`src/rtl/pcs_gen_lane_scheduler.sv`:
```
// Run-controller for the multi-lane PCS generator array: arms the masked lanes,
// runs a bounded burst with rotating data-select, drains the pipeline and reports done.
module pcs_gen_lane_scheduler #(
    parameter int N_LANES         = 8,
    parameter int N_PCS_WORDS_OUT = 4,
    parameter int NB_CNT          = 16,
    parameter int NB_HOLD         = 8,
    parameter int DRAIN_CYCLES    = 4
) (
    input  logic                                 clk,
    input  logic                                 i_rst,
    input  logic                                 i_start,
    input  logic                                 i_abort,
    input  logic [N_LANES-1:0]                   i_lane_mask,
    input  logic [NB_CNT-1:0]                    i_burst_len,
    input  logic [NB_HOLD-1:0]                   i_sel_hold,
    input  logic                                 i_random,
    input  logic                                 i_test_mode,
    input  logic [1:0]                           i_valid_code,
    output logic [N_LANES-1:0]                   o_enable,
    output logic [N_LANES-1:0]                   o_random,
    output logic [N_LANES-1:0]                   o_test_mode,
    output logic [2*N_LANES-1:0]                 o_valid,
    output logic [N_PCS_WORDS_OUT*N_LANES-1:0]   o_data_sel,
    output logic                                 o_busy,
    output logic                                 o_done,
    output logic [NB_CNT-1:0]                    o_cycle_cnt
);

    localparam int W        = N_PCS_WORDS_OUT;
    localparam int SEL_W    = N_PCS_WORDS_OUT * N_LANES;
    localparam int NB_DRAIN = $clog2(DRAIN_CYCLES + 1);
    localparam logic [NB_DRAIN-1:0] DRAIN_LAST = NB_DRAIN'(DRAIN_CYCLES - 1);

    typedef enum logic [2:0] {
        S_IDLE,
        S_ARM,
        S_RUN,
        S_DRAIN,
        S_DONE
    } state_t;

    state_t state;
    state_t state_nxt;

    logic [N_LANES-1:0]   mask_q;
    logic [NB_CNT-1:0]    len_q;
    logic [NB_HOLD-1:0]   hold_q;
    logic [1:0]           code_q;
    logic [NB_HOLD-1:0]   hold_cnt;
    logic [NB_DRAIN-1:0]  drain_cnt;

    logic [NB_HOLD-1:0]   hold_eff;
    logic                 run_last;
    logic                 drain_last;
    logic                 rotate_now;
    logic [SEL_W-1:0]     sel_init;
    logic [2*N_LANES-1:0] valid_run;

    logic [N_LANES-1:0]   enable_nxt;
    logic [N_LANES-1:0]   random_nxt;
    logic [N_LANES-1:0]   test_nxt;
    logic [2*N_LANES-1:0] valid_nxt;
    logic [SEL_W-1:0]     sel_nxt;
    logic                 done_nxt;

    // Rotate every lane's one-hot select left by one, MSB wrapping into bit 0.
    function automatic logic [SEL_W-1:0] rotate_sel(input logic [SEL_W-1:0] s);
        logic [SEL_W-1:0] r;
        r = '0;
        for (int k = 0; k < N_LANES; k++) begin
            for (int b = 0; b < W; b++) begin
                r[k*W + b] = s[k*W + ((b + W - 1) % W)];
            end
        end
        return r;
    endfunction

    assign hold_eff   = (hold_q == '0) ? NB_HOLD'(1) : hold_q;
    assign run_last   = (o_cycle_cnt == len_q - NB_CNT'(1));
    assign drain_last = (drain_cnt == DRAIN_LAST);
    assign rotate_now = (state == S_RUN) && (hold_cnt == hold_eff - NB_HOLD'(1));

    always_comb begin
        sel_init  = '0;
        valid_run = '0;
        for (int k = 0; k < N_LANES; k++) begin
            sel_init[k*W + (k % W)] = i_lane_mask[k];
            valid_run[2*k +: 2]     = mask_q[k] ? code_q : 2'b00;
        end
    end

    always_ff @(posedge clk) begin
        if (i_rst) begin
            state <= S_IDLE;
        end else begin
            state <= state_nxt;
        end
    end

    always_comb begin
        state_nxt = state;
        case (state)
            S_IDLE: begin
                if (i_start) begin
                    state_nxt = (i_lane_mask == '0 || i_burst_len == '0) ? S_DONE : S_ARM;
                end
            end
            S_ARM:   state_nxt = i_abort ? S_DRAIN : S_RUN;
            S_RUN: begin
                if (i_abort || run_last) begin
                    state_nxt = S_DRAIN;
                end
            end
            S_DRAIN: begin
                if (drain_last) begin
                    state_nxt = S_DONE;
                end
            end
            S_DONE:  state_nxt = S_IDLE;
            default: state_nxt = S_IDLE;
        endcase
    end

    // Outputs are registered, so they are computed from the state being entered.
    // ARM is only ever entered from IDLE, hence it reads the live config inputs.
    always_comb begin
        enable_nxt = '0;
        random_nxt = '0;
        test_nxt   = '0;
        valid_nxt  = '0;
        sel_nxt    = '0;
        done_nxt   = 1'b0;
        case (state_nxt)
            S_ARM: begin
                enable_nxt = i_lane_mask;
                random_nxt = i_lane_mask & {N_LANES{i_random}};
                test_nxt   = i_lane_mask & {N_LANES{i_test_mode}};
                sel_nxt    = sel_init;
            end
            S_RUN: begin
                enable_nxt = o_enable;
                random_nxt = o_random;
                test_nxt   = o_test_mode;
                valid_nxt  = valid_run;
                sel_nxt    = rotate_now ? rotate_sel(o_data_sel) : o_data_sel;
            end
            S_DRAIN: begin
                enable_nxt = o_enable;
                random_nxt = o_random;
                test_nxt   = o_test_mode;
                sel_nxt    = o_data_sel;
            end
            S_DONE:  done_nxt = 1'b1;
            default: done_nxt = 1'b0;
        endcase
    end

    always_ff @(posedge clk) begin
        if (i_rst) begin
            mask_q      <= '0;
            len_q       <= '0;
            hold_q      <= '0;
            code_q      <= '0;
            hold_cnt    <= '0;
            drain_cnt   <= '0;
            o_cycle_cnt <= '0;
            o_enable    <= '0;
            o_random    <= '0;
            o_test_mode <= '0;
            o_valid     <= '0;
            o_data_sel  <= '0;
            o_busy      <= 1'b0;
            o_done      <= 1'b0;
        end else begin
            if (state == S_IDLE && i_start) begin
                mask_q      <= i_lane_mask;
                len_q       <= i_burst_len;
                hold_q      <= i_sel_hold;
                code_q      <= i_valid_code;
                o_cycle_cnt <= '0;
            end else if (state == S_RUN) begin
                o_cycle_cnt <= o_cycle_cnt + NB_CNT'(1);
            end

            if (state == S_RUN) begin
                hold_cnt <= rotate_now ? '0 : hold_cnt + NB_HOLD'(1);
            end else begin
                hold_cnt <= '0;
            end

            if (state == S_DRAIN) begin
                drain_cnt <= drain_cnt + NB_DRAIN'(1);
            end else begin
                drain_cnt <= '0;
            end

            o_enable    <= enable_nxt;
            o_random    <= random_nxt;
            o_test_mode <= test_nxt;
            o_valid     <= valid_nxt;
            o_data_sel  <= sel_nxt;
            o_done      <= done_nxt;
            o_busy      <= (state_nxt != S_IDLE);
        end
    end

endmodule

```
`config.mk`:
```
export PLATFORM = ihp-sg13g2
export DESIGN_NAME = pcs_gen_lane_scheduler
export DESIGN_NICKNAME = d
export VERILOG_FILES = /design/src/rtl/pcs_gen_lane_scheduler.sv
export SDC_FILE = /design/constraint.sdc
export NUM_CORES = 1
export LEC_CHECK = 0
export BUFFER_PORTS_ARGS = -buffer_cell sg13g2_buf_2
export CAP_MARGIN = 20
export CELL_PAD_IN_SITES_DETAIL_PLACEMENT = 1
export CELL_PAD_IN_SITES_GLOBAL_PLACEMENT = 1
export CORE_MARGIN = 30
export CORE_UTILIZATION = 49
export DETAILED_ROUTE_END_ITERATION = 16
export PLACE_DENSITY = 0.92
export SLEW_MARGIN = 40
export SYNTH_ARGS = -nofsm -noshare
export SYNTH_HDL_FRONTEND = slang
export SYNTH_SLANG_ARGS = --single-unit
```
`constraint.sdc`:
```
create_clock -name clk -period 3.1 [get_ports clk]
set_clock_uncertainty 0.15 [all_clocks]
set_input_delay 0.62 -clock clk [delete_from_list [all_inputs] [get_ports clk]]
set_output_delay 0.62 -clock clk [all_outputs]
set_load 0.005 [all_outputs]
```
==> reports/summary.md, run 1 <==
The initial utilization of the core area, before any placement, comes to 50.2%. For this run the aggregate overflow at the end of global routing stands at 0. The wire-length estimate of the detail-placed layout is 24100 um. The number of antenna violations at the first check in global routing was 0. No sink is reached through more buffers than the 3 on the longest clock path. Power spread over the standard cell area amounts to 314 nW/um2.

Number of buffers inserted during clock tree synthesis: 49. TritonCTS built the clock tree. The post-route worst setup slack came out at 0.803 ns. The via count of the routed design is 6224, and the final wirelength is 31600 um.

Buffers added to address setup during post-CTS repair amount to 0. The Metal2 wire length was 18500 um; the setup TNS was 0 ns. Once detail routing completed, the nets flagged for antenna violations numbered 0. For the Metal4 routed wirelength, the log shows 817 um.

The run gives 2.39 ns as the arrival time of the worst setup path. In this design, the stage delay of the slowest critical-path cell is 0.33 ns. The tools report the worst hold margin as 0.136 ns. The number of cells upsized or downsized after cts was 0.

In this run the horizontal extent of the chip is 222 um. The synthesized instance count is 766, and the largest fanout on the critical path is 8. The count of buffers inserted at the top-level ports is 129. The upper clock frequency limit was 0.435 GHz. The final layout contains 1110 nets. For the final hold violation count, the log shows 0.

The area growth from synthesis to layout is 27.1%. The flow inserted 0 tap cells. The run gives 5 as the deepest level of the CTS H-tree.

The largest individual stage delay along the critical path comes from the cell sg13g2_nand4_1. The run gives 5 as the length of the first detailed-routing pass in iterations. The number of instances on the worst hold path was 1.

The height of the die was 222 um. The flow ran to the end, but the final reports show violations. The number of global-route vias before repair is 6665, and the number of max-cap violations is 0. Dividing the detail-routed wire length by the instance count gives 29.4 um. After the first detailed-routing iteration, the DRC count stood at 295. The portion of the post-synthesis area used by sequential elements came out at 52.2%. For the pin with the worst max-slew slack, the measured transition is 0.604 ns.

The final routed DRC violation total is 0. The path category of the worst min-delay check was reg -> reg. Of the cells placed in the final design, the portion with a size suffix greater than 1 is 17.5%. The run gives 3.19 ns as the critical path data required time. At the later pin of the worst-skew pair, clock insertion delay measures 0.37 ns. The initialized floorplan defines 42 standard-cell rows. Counting distinct cell types in the post-synthesis netlist gives 36. The number of clock sinks seen by CTS was 137.

After layout, the worst path uses 74.1% of the clock period. In this run the static leakage power is 560 nW. Counting the fill cells in the layout gives 1701. Measured against its own limit, the worst slew margin works out to 75.9%. The overall power of the completed layout came out at 5.13 mW. The final reports fail on max-fanout violations.

For the boundary pin count, the log shows 130. The average instance in the mapped netlist occupies 16.8 um2. The nature of the critical path startpoint was an input pin. The worst register-to-register path has a depth of 8.

The final max-slew violation count was 0; the area of the die was 49300 um2. Routability-driven placement finished with a final weighted congestion of 0.516. The tools report the type of destination of the critical path as a flip-flop. The critical path is of the in -> reg type. The ratio of routed vias to standard cells is 5.78.

The core outline area came out at 25600 um2. The number of setup violations in the final report came out at 0. For the minimum setup slack after placement, the log shows 0.465 ns.

Across the VDD grid, the largest voltage drop is 0.00854 V. The cell that appears most often on the critical path is sg13g2_nand4_1. Dominant synthesized flop cell: sg13g2_dfrbpq_1. The count of yosys warnings during synthesis came out at 1. The number of max-fanout violations in the final report was 1; the wire length of the first global-routing pass was 48100 um.

Entering global routing, the biggest net connects 17 pins. The number of antenna diodes in the final layout is 0. CTS placed an instance of sg13g2_buf_8 at the clock tree root. The number of hold buffers added after CTS was 0. In the detailed route, the total length drawn on Metal3 is 12300 um.

Traced cell by cell, the critical path runs through buf_2 > nor4_1 > nand4_1 > and3_1 > nor2_1 > nand4_1 > a21oi_2 > buf_1 > mux2_1. Setup repair after global routing left no endpoint under its margin. The global-route total usage across every layer was 8.58%; the minimum clock period after layout was 2.30 ns.

Register bit total from synthesis: 137. Clock-pin slew was measured on the worst setup and hold paths at 0.03 ns. In this run the cell area of the synthesized design comes to 12900 um2.
[per-stage QoR]
stage | cell area [um2] | std cells | utilization, %
final | 16300 | 1077 | 63.9
after global routing | 16300 | 1077 | 63.9
after CTS | 16300 | 1077 | 63.9
after detailed placement | 14800 | 1019 | 57.8
after global placement | 14800 | 1019 | 57.8
after floorplan | 13800 | 902 | -
[worst max-delay path: cells and delay by family]
kind	cells	cell delay [ns]
AND/OR/NAND/NOR	5	0.99
buffers and inverters	2	0.34
multiplexers	1	0.23
AO/OA/AOI/OAI	1	0.21
[layout make-up]
type	instances	area (um2)	share of cell area, %
Inverter	41	223	1.36
Multi-Input combinational cell	528	5360	32.8
Tie cell	137	994	6.08
Sequential cell	137	6710	41.0
Clock buffer	49	1500	9.20
Clock inverter	9	49.0	0.300
Timing Repair Buffer	176	1510	9.24
[placed cells by master (no fill, tap or decap), drive strengths merged]
master  instances
nor3           16
nand3b          6
mux2           27
a221oi         11
o21ai          15
xor2           15
and3           16
nand2          96
or4             4
xnor2          24
a21oi          55
and2           22
nor2b          55
nand3          14
buf           225
nand4          28
inv            50
nand2b          5
a21o            4
a22oi          28
or2             6
or3             3
nor2           60
tiehi         137
nor4           17
and4            1
dfrbpq        137
[synthesized netlist by cell type (16+ instances only)]
cell | count | share of area [%]
sg13g2_dfrbpq_1 | 137 | 52
sg13g2_a22oi_1 | 28 | 2.4
sg13g2_nor2_1 | 60 | 3.4
sg13g2_mux2_1 | 27 | 3.8
sg13g2_nor3_1 | 16 | 1.1
sg13g2_a21oi_1 | 54 | 3.8
sg13g2_buf_1 | 44 | 2.5
sg13g2_inv_1 | 41 | 1.7
sg13g2_nand2_1 | 95 | 5.4
sg13g2_and2_1 | 22 | 1.6
sg13g2_nand4_1 | 28 | 2.4
sg13g2_xnor2_1 | 24 | 2.7
sg13g2_nor2b_1 | 55 | 3.9
[state kept, by name, indices dropped and copies added (netlist names)]
register and count:
o_random 8, drain_cnt 3, hold_q 8, o_data_sel 32, o_cycle_cnt 16, len_q 16, state 3, o_valid 16
o_test_mode 8, code_q 2, mask_q 8, hold_cnt 8, o_busy 1, o_enable 8
[final timing paths]
kind	from	end	slack, ns
max reg2reg	len_q[0]$_SDFFE_PP0P_	o_data_sel[14]$_SDFFE_PP0P_	0.84
max	i_burst_len[14]	o_data_sel[14]$_SDFFE_PP0P_	0.80
min reg2reg	drain_cnt[0]$_SDFF_PP0_	drain_cnt[0]$_SDFF_PP0_	0.14
min	drain_cnt[0]$_SDFF_PP0_	drain_cnt[0]$_SDFF_PP0_	0.14
[routing by layer]
layer	part of all wire (%)	GRT usage, %	vias up
Metal5	0	0	-
Metal4	2.6	0.151	0
Metal3	39	12.0	125
Metal2	59	23.5	2908
Metal1	-	-	3191
[logic make-up after synthesis]
family,synth area share [%]
simple gates,24.5
flops,52.2
compound gates,8.98
buf+inv,6.10
xor+xnor,4.40
mux,3.81
other cells,0.0564
[report_power, final]
| part | total [mW] | internal (mW) | switching, mW |
|---|---|---|---|
| Sequential | 2.53 | 2.49 | 0.0459 |
| Clock | 2.19 | 1.54 | 0.658 |
| Combinational | 0.404 | 0.150 | 0.254 |
(Power assumes the default switching activity.)
==> inputs of run 2 (changes only) <==
--- a/config.mk
+++ b/config.mk
@@ -10,9 +10,9 @@
 export CELL_PAD_IN_SITES_DETAIL_PLACEMENT = 1
 export CELL_PAD_IN_SITES_GLOBAL_PLACEMENT = 1
 export CORE_MARGIN = 30
-export CORE_UTILIZATION = 49
+export CORE_UTILIZATION = 45
 export DETAILED_ROUTE_END_ITERATION = 16
-export PLACE_DENSITY = 0.92
+export PLACE_DENSITY = 0.86
 export SLEW_MARGIN = 40
 export SYNTH_ARGS = -nofsm -noshare
 export SYNTH_HDL_FRONTEND = slang
==> constraint.sdc (replaced) <==
create_clock -name clk -period 2.4 [get_ports clk]
set_clock_uncertainty 0.15 [all_clocks]
set_input_delay 0.48 -clock clk [delete_from_list [all_inputs] [get_ports clk]]
set_output_delay 0.48 -clock clk [all_outputs]
set_load 0.005 [all_outputs]
==> run 2 against run 1 <==
The run still ends with max-fanout violations unresolved; power increased by 29%; via count decreased by 4.1%; non-clock buffer count increased by 7; register-to-register slack got worse by 0.52 ns; clock power increased by 29%; sequential power increased by 29%; combinational power increased by 29%; worst setup slack got worse by 0.49 ns; sequential cell count unchanged; count of clock-buffer cells in the layout unchanged; first-iteration DRC count increased by 5.8%; die area increased by 6.4%; critical path type unchanged; largest cell class unchanged; largest power group unchanged.
==> reports/summary.md, run 2 (synthesis gave the netlist of run 1 again) <==
After detailed placement, the design holds a cell count of 1026. The finished layout cell area is 16400 um2, and the maximum root-to-sink buffer count is 3. For this run, the number of standard cells in the final layout without fillers is 1084. The core region is 28000 um2. The worst path needs 2.09 ns of the cycle, external delays included.

Global routing used 7.93% of the available tracks. The register with the most flip-flops in the layout has 32 of them. The transition time at the pin with the least slew margin came out at 0.497 ns. 130 I/O pins were placed.

Entering global routing, the biggest net connects 17 pins. In this run the power spent charging and discharging nets is 1.23 mW. The number of buffers and inverters on the critical path was 5. The total overflow left after global routing is 0. Uppermost layer routed: Metal4.

The min-delay analysis places its worst path in the category reg -> reg. At the worst endpoint, the required time is 2.49 ns. Broken down by cell family, the worst path's largest delay share belongs to simple AND/OR/NAND/NOR gates.

The arrival time of the worst setup path is 2.18 ns, and the placed wire-length estimate is 24400 um. The count of buffers inserted at the top-level ports works out to 129. The flow inserted 0 tap cells. Width of the chip: 229 um.

The proportion of total power due to net switching was 18.5%; the number of antenna violations at the first check in global routing was 0. The tools report the nature of the critical path startpoint as an input pin. Via count of the routed design: 5971. The number of antenna diodes in the final layout is 0. The logs give 47200 um for the wire length of the first global-routing pass and 1853 for the number of inserted filler cells in the final layout.

The cell that appears most often on the critical path is sg13g2_buf_1. STA classifies the critical path endpoint as a flip-flop. Compared with the post-synthesis result, the final layout area differs by 27.7%. The number of setup buffers added after CTS is 0. The net count of the finished layout is 1117.

The post-route netlist has 17.7% of its cells at a drive strength greater than 1. The final reports fail on max-fanout violations. TritonCTS built the clock tree. Largest fanout on the critical path: 8. The internal power of the cells totals 5.40 mW.

In the layout the commonest cells are sg13g2_dfrbpq_1 (137), sg13g2_tiehi (137), sg13g2_buf_2 (131), sg13g2_nand2_1 (95), sg13g2_nor2_1 (60). In this run the static leakage power is 714 nW. For this configuration, the core starts out at a cell density of 45.9%. Number of placement rows: 44. Post-CTS repair changed the size of 0 cells. Clock power share: 42.7%. Timing would allow up to 0.479 GHz. The flow ran to the end, but the final reports show violations. o_data_sel holds more flip-flops than any other register. The final routed DRC violation total is 0.

The placed instance area is 14900 um2, and the share of the cycle needed by the critical path after routing is 87.0%. The tools report the number of setup violations in the final report as 0. In this design, the stage delay of the slowest critical-path cell is 0.26 ns. The number of instances on the worst hold path works out to 1. The congestion estimate from routability-driven global placement came to 0.520. Of the total power, registers draw 49.4%.

Cells fill 58.6% of the core in the end. In this run the remaining antenna-violating nets after routing total 0. For the number of max-cap violations, the log shows 0. The worst register-to-register path has a depth of 8. Across the VDD grid, the largest voltage drop is 0.00536 V. The logs give 49 for the number of buffers inserted during clock tree synthesis and 12700 um for the routed length on Metal3.

The critical path crosses 11 cells after its start point. The number of global-route vias before repair is 6513, and the clock latency on the worst-skew pair is 0.37 ns. For this block, wires on Metal2 add up to 17400 um.

For this block, the routed nets add up to 30700 um of wire. From bottom edge to top edge, the die measures 229 um. The first detailed-routing pass took 4 iterations. Dividing the detail-routed via count by the number of cells gives 5.51. Number of DRC markers in iteration 0: 312. Setup repair after global routing left no endpoint under its margin. The signal on the critical path passes through buf_2 > nor4_1 > buf_1 > nand4_1 > and3_1 > nor2_1 > buf_1 > buf_2 > buf_1 > nand4_1 > nor2b_1. The routed design uses 581 um of Metal4 wire. Power spread over the standard cell area amounts to 403 nW/um2.

The slowest stage cell on the critical path was sg13g2_nand4_1. Clock-pin slew was measured on the worst setup and hold paths at 0.03 ns. The routed length per instance is 28.3 um, and the max-slew headroom at the worst pin is 80.2%. Combinational logic burns 7.9% of the power.

The deepest level of the CTS H-tree is 5. The critical path in this run is classified as in -> reg. For the total of hold buffers inserted after clock tree synthesis, the log shows 0. The number of max-fanout violations in the final report is 1.

The tools report the number of clock sinks seen by CTS as 137. The run gives 0 as the final max-slew violation count. The run gives 52500 um2 as the area of the die.

The cell sitting at the root of the clock tree is a sg13g2_buf_8. Final hold violation count: 0.
==> run 2: power groups by stage <==
| stage | registers [mW] | logic [mW] | clock network, mW |
|---|---|---|---|
| 6_report | 3.27 | 0.523 | 2.83 |
| 5_1_grt | 3.28 | 0.587 | 2.98 |
| 4_1_cts | 3.27 | 0.524 | 2.85 |
| 3_5_place_dp | 3.30 | 0.519 | 0 |
| 3_3_place_gp | 3.29 | 0.504 | 0 |
| 2_1_floorplan | 3.27 | 0.365 | 0 |
==> run 2: metrics by stage <==
step	TNS (ns)	setup WS, ns	hold WS, ns	power (mW)
after floorplan	0	0.320	0.102	3.63
after global placement	0	0.00832	0.114	3.80
after detailed placement	-2.63	-0.113	0.119	3.82
after CTS	0	0.280	0.114	6.65
after global routing	0	0.100	0.119	6.85
final	0	0.313	0.123	6.62
==> run 2: path summary, 6_finish.rpt <==
check	start	end	slack [ns]
worst max register to register	len_q[1]$_SDFFE_PP0P_	o_data_sel[10]$_SDFFE_PP0P_	0.32
worst max-delay path	i_burst_len[1]	o_valid[11]$_SDFF_PP0_	0.31
worst min register to register	drain_cnt[0]$_SDFF_PP0_	drain_cnt[0]$_SDFF_PP0_	0.12
worst min-delay path	drain_cnt[0]$_SDFF_PP0_	drain_cnt[0]$_SDFF_PP0_	0.12
==> run 2: layer usage <==
layer / vias up / GRT usage, %
Metal4: 0 / 0.0926
Metal5: - / 0
Metal1: 3212 / -
Metal2: 2669 / 20.9
Metal3: 90 / 11.7
==> run 2: final cells by class <==
| class | instances | area, um2 | share of cell area, % |
|---|---|---|---|
| Sequential cell | 137 | 6710 | 40.9 |
| Multi-Input combinational cell | 528 | 5360 | 32.6 |
| Timing Repair Buffer | 183 | 1580 | 9.63 |
| Clock buffer | 49 | 1500 | 9.16 |
| Tie cell | 137 | 994 | 6.06 |
| Inverter | 41 | 223 | 1.36 |
| Clock inverter | 9 | 49.0 | 0.298 |
==> run 2: worst reg2reg max path, stage delays in order, from the launching register on <==
cell and delay [ns]:
sg13g2_dfrbpq_1 0.23, sg13g2_nor4_2 0.28, sg13g2_nand3_1 0.26, sg13g2_o21ai_1 0.18, sg13g2_and2_1 0.12, sg13g2_and4_2 0.21
sg13g2_nand2_2 0.14, sg13g2_buf_1 0.18, sg13g2_a221oi_1 0.18
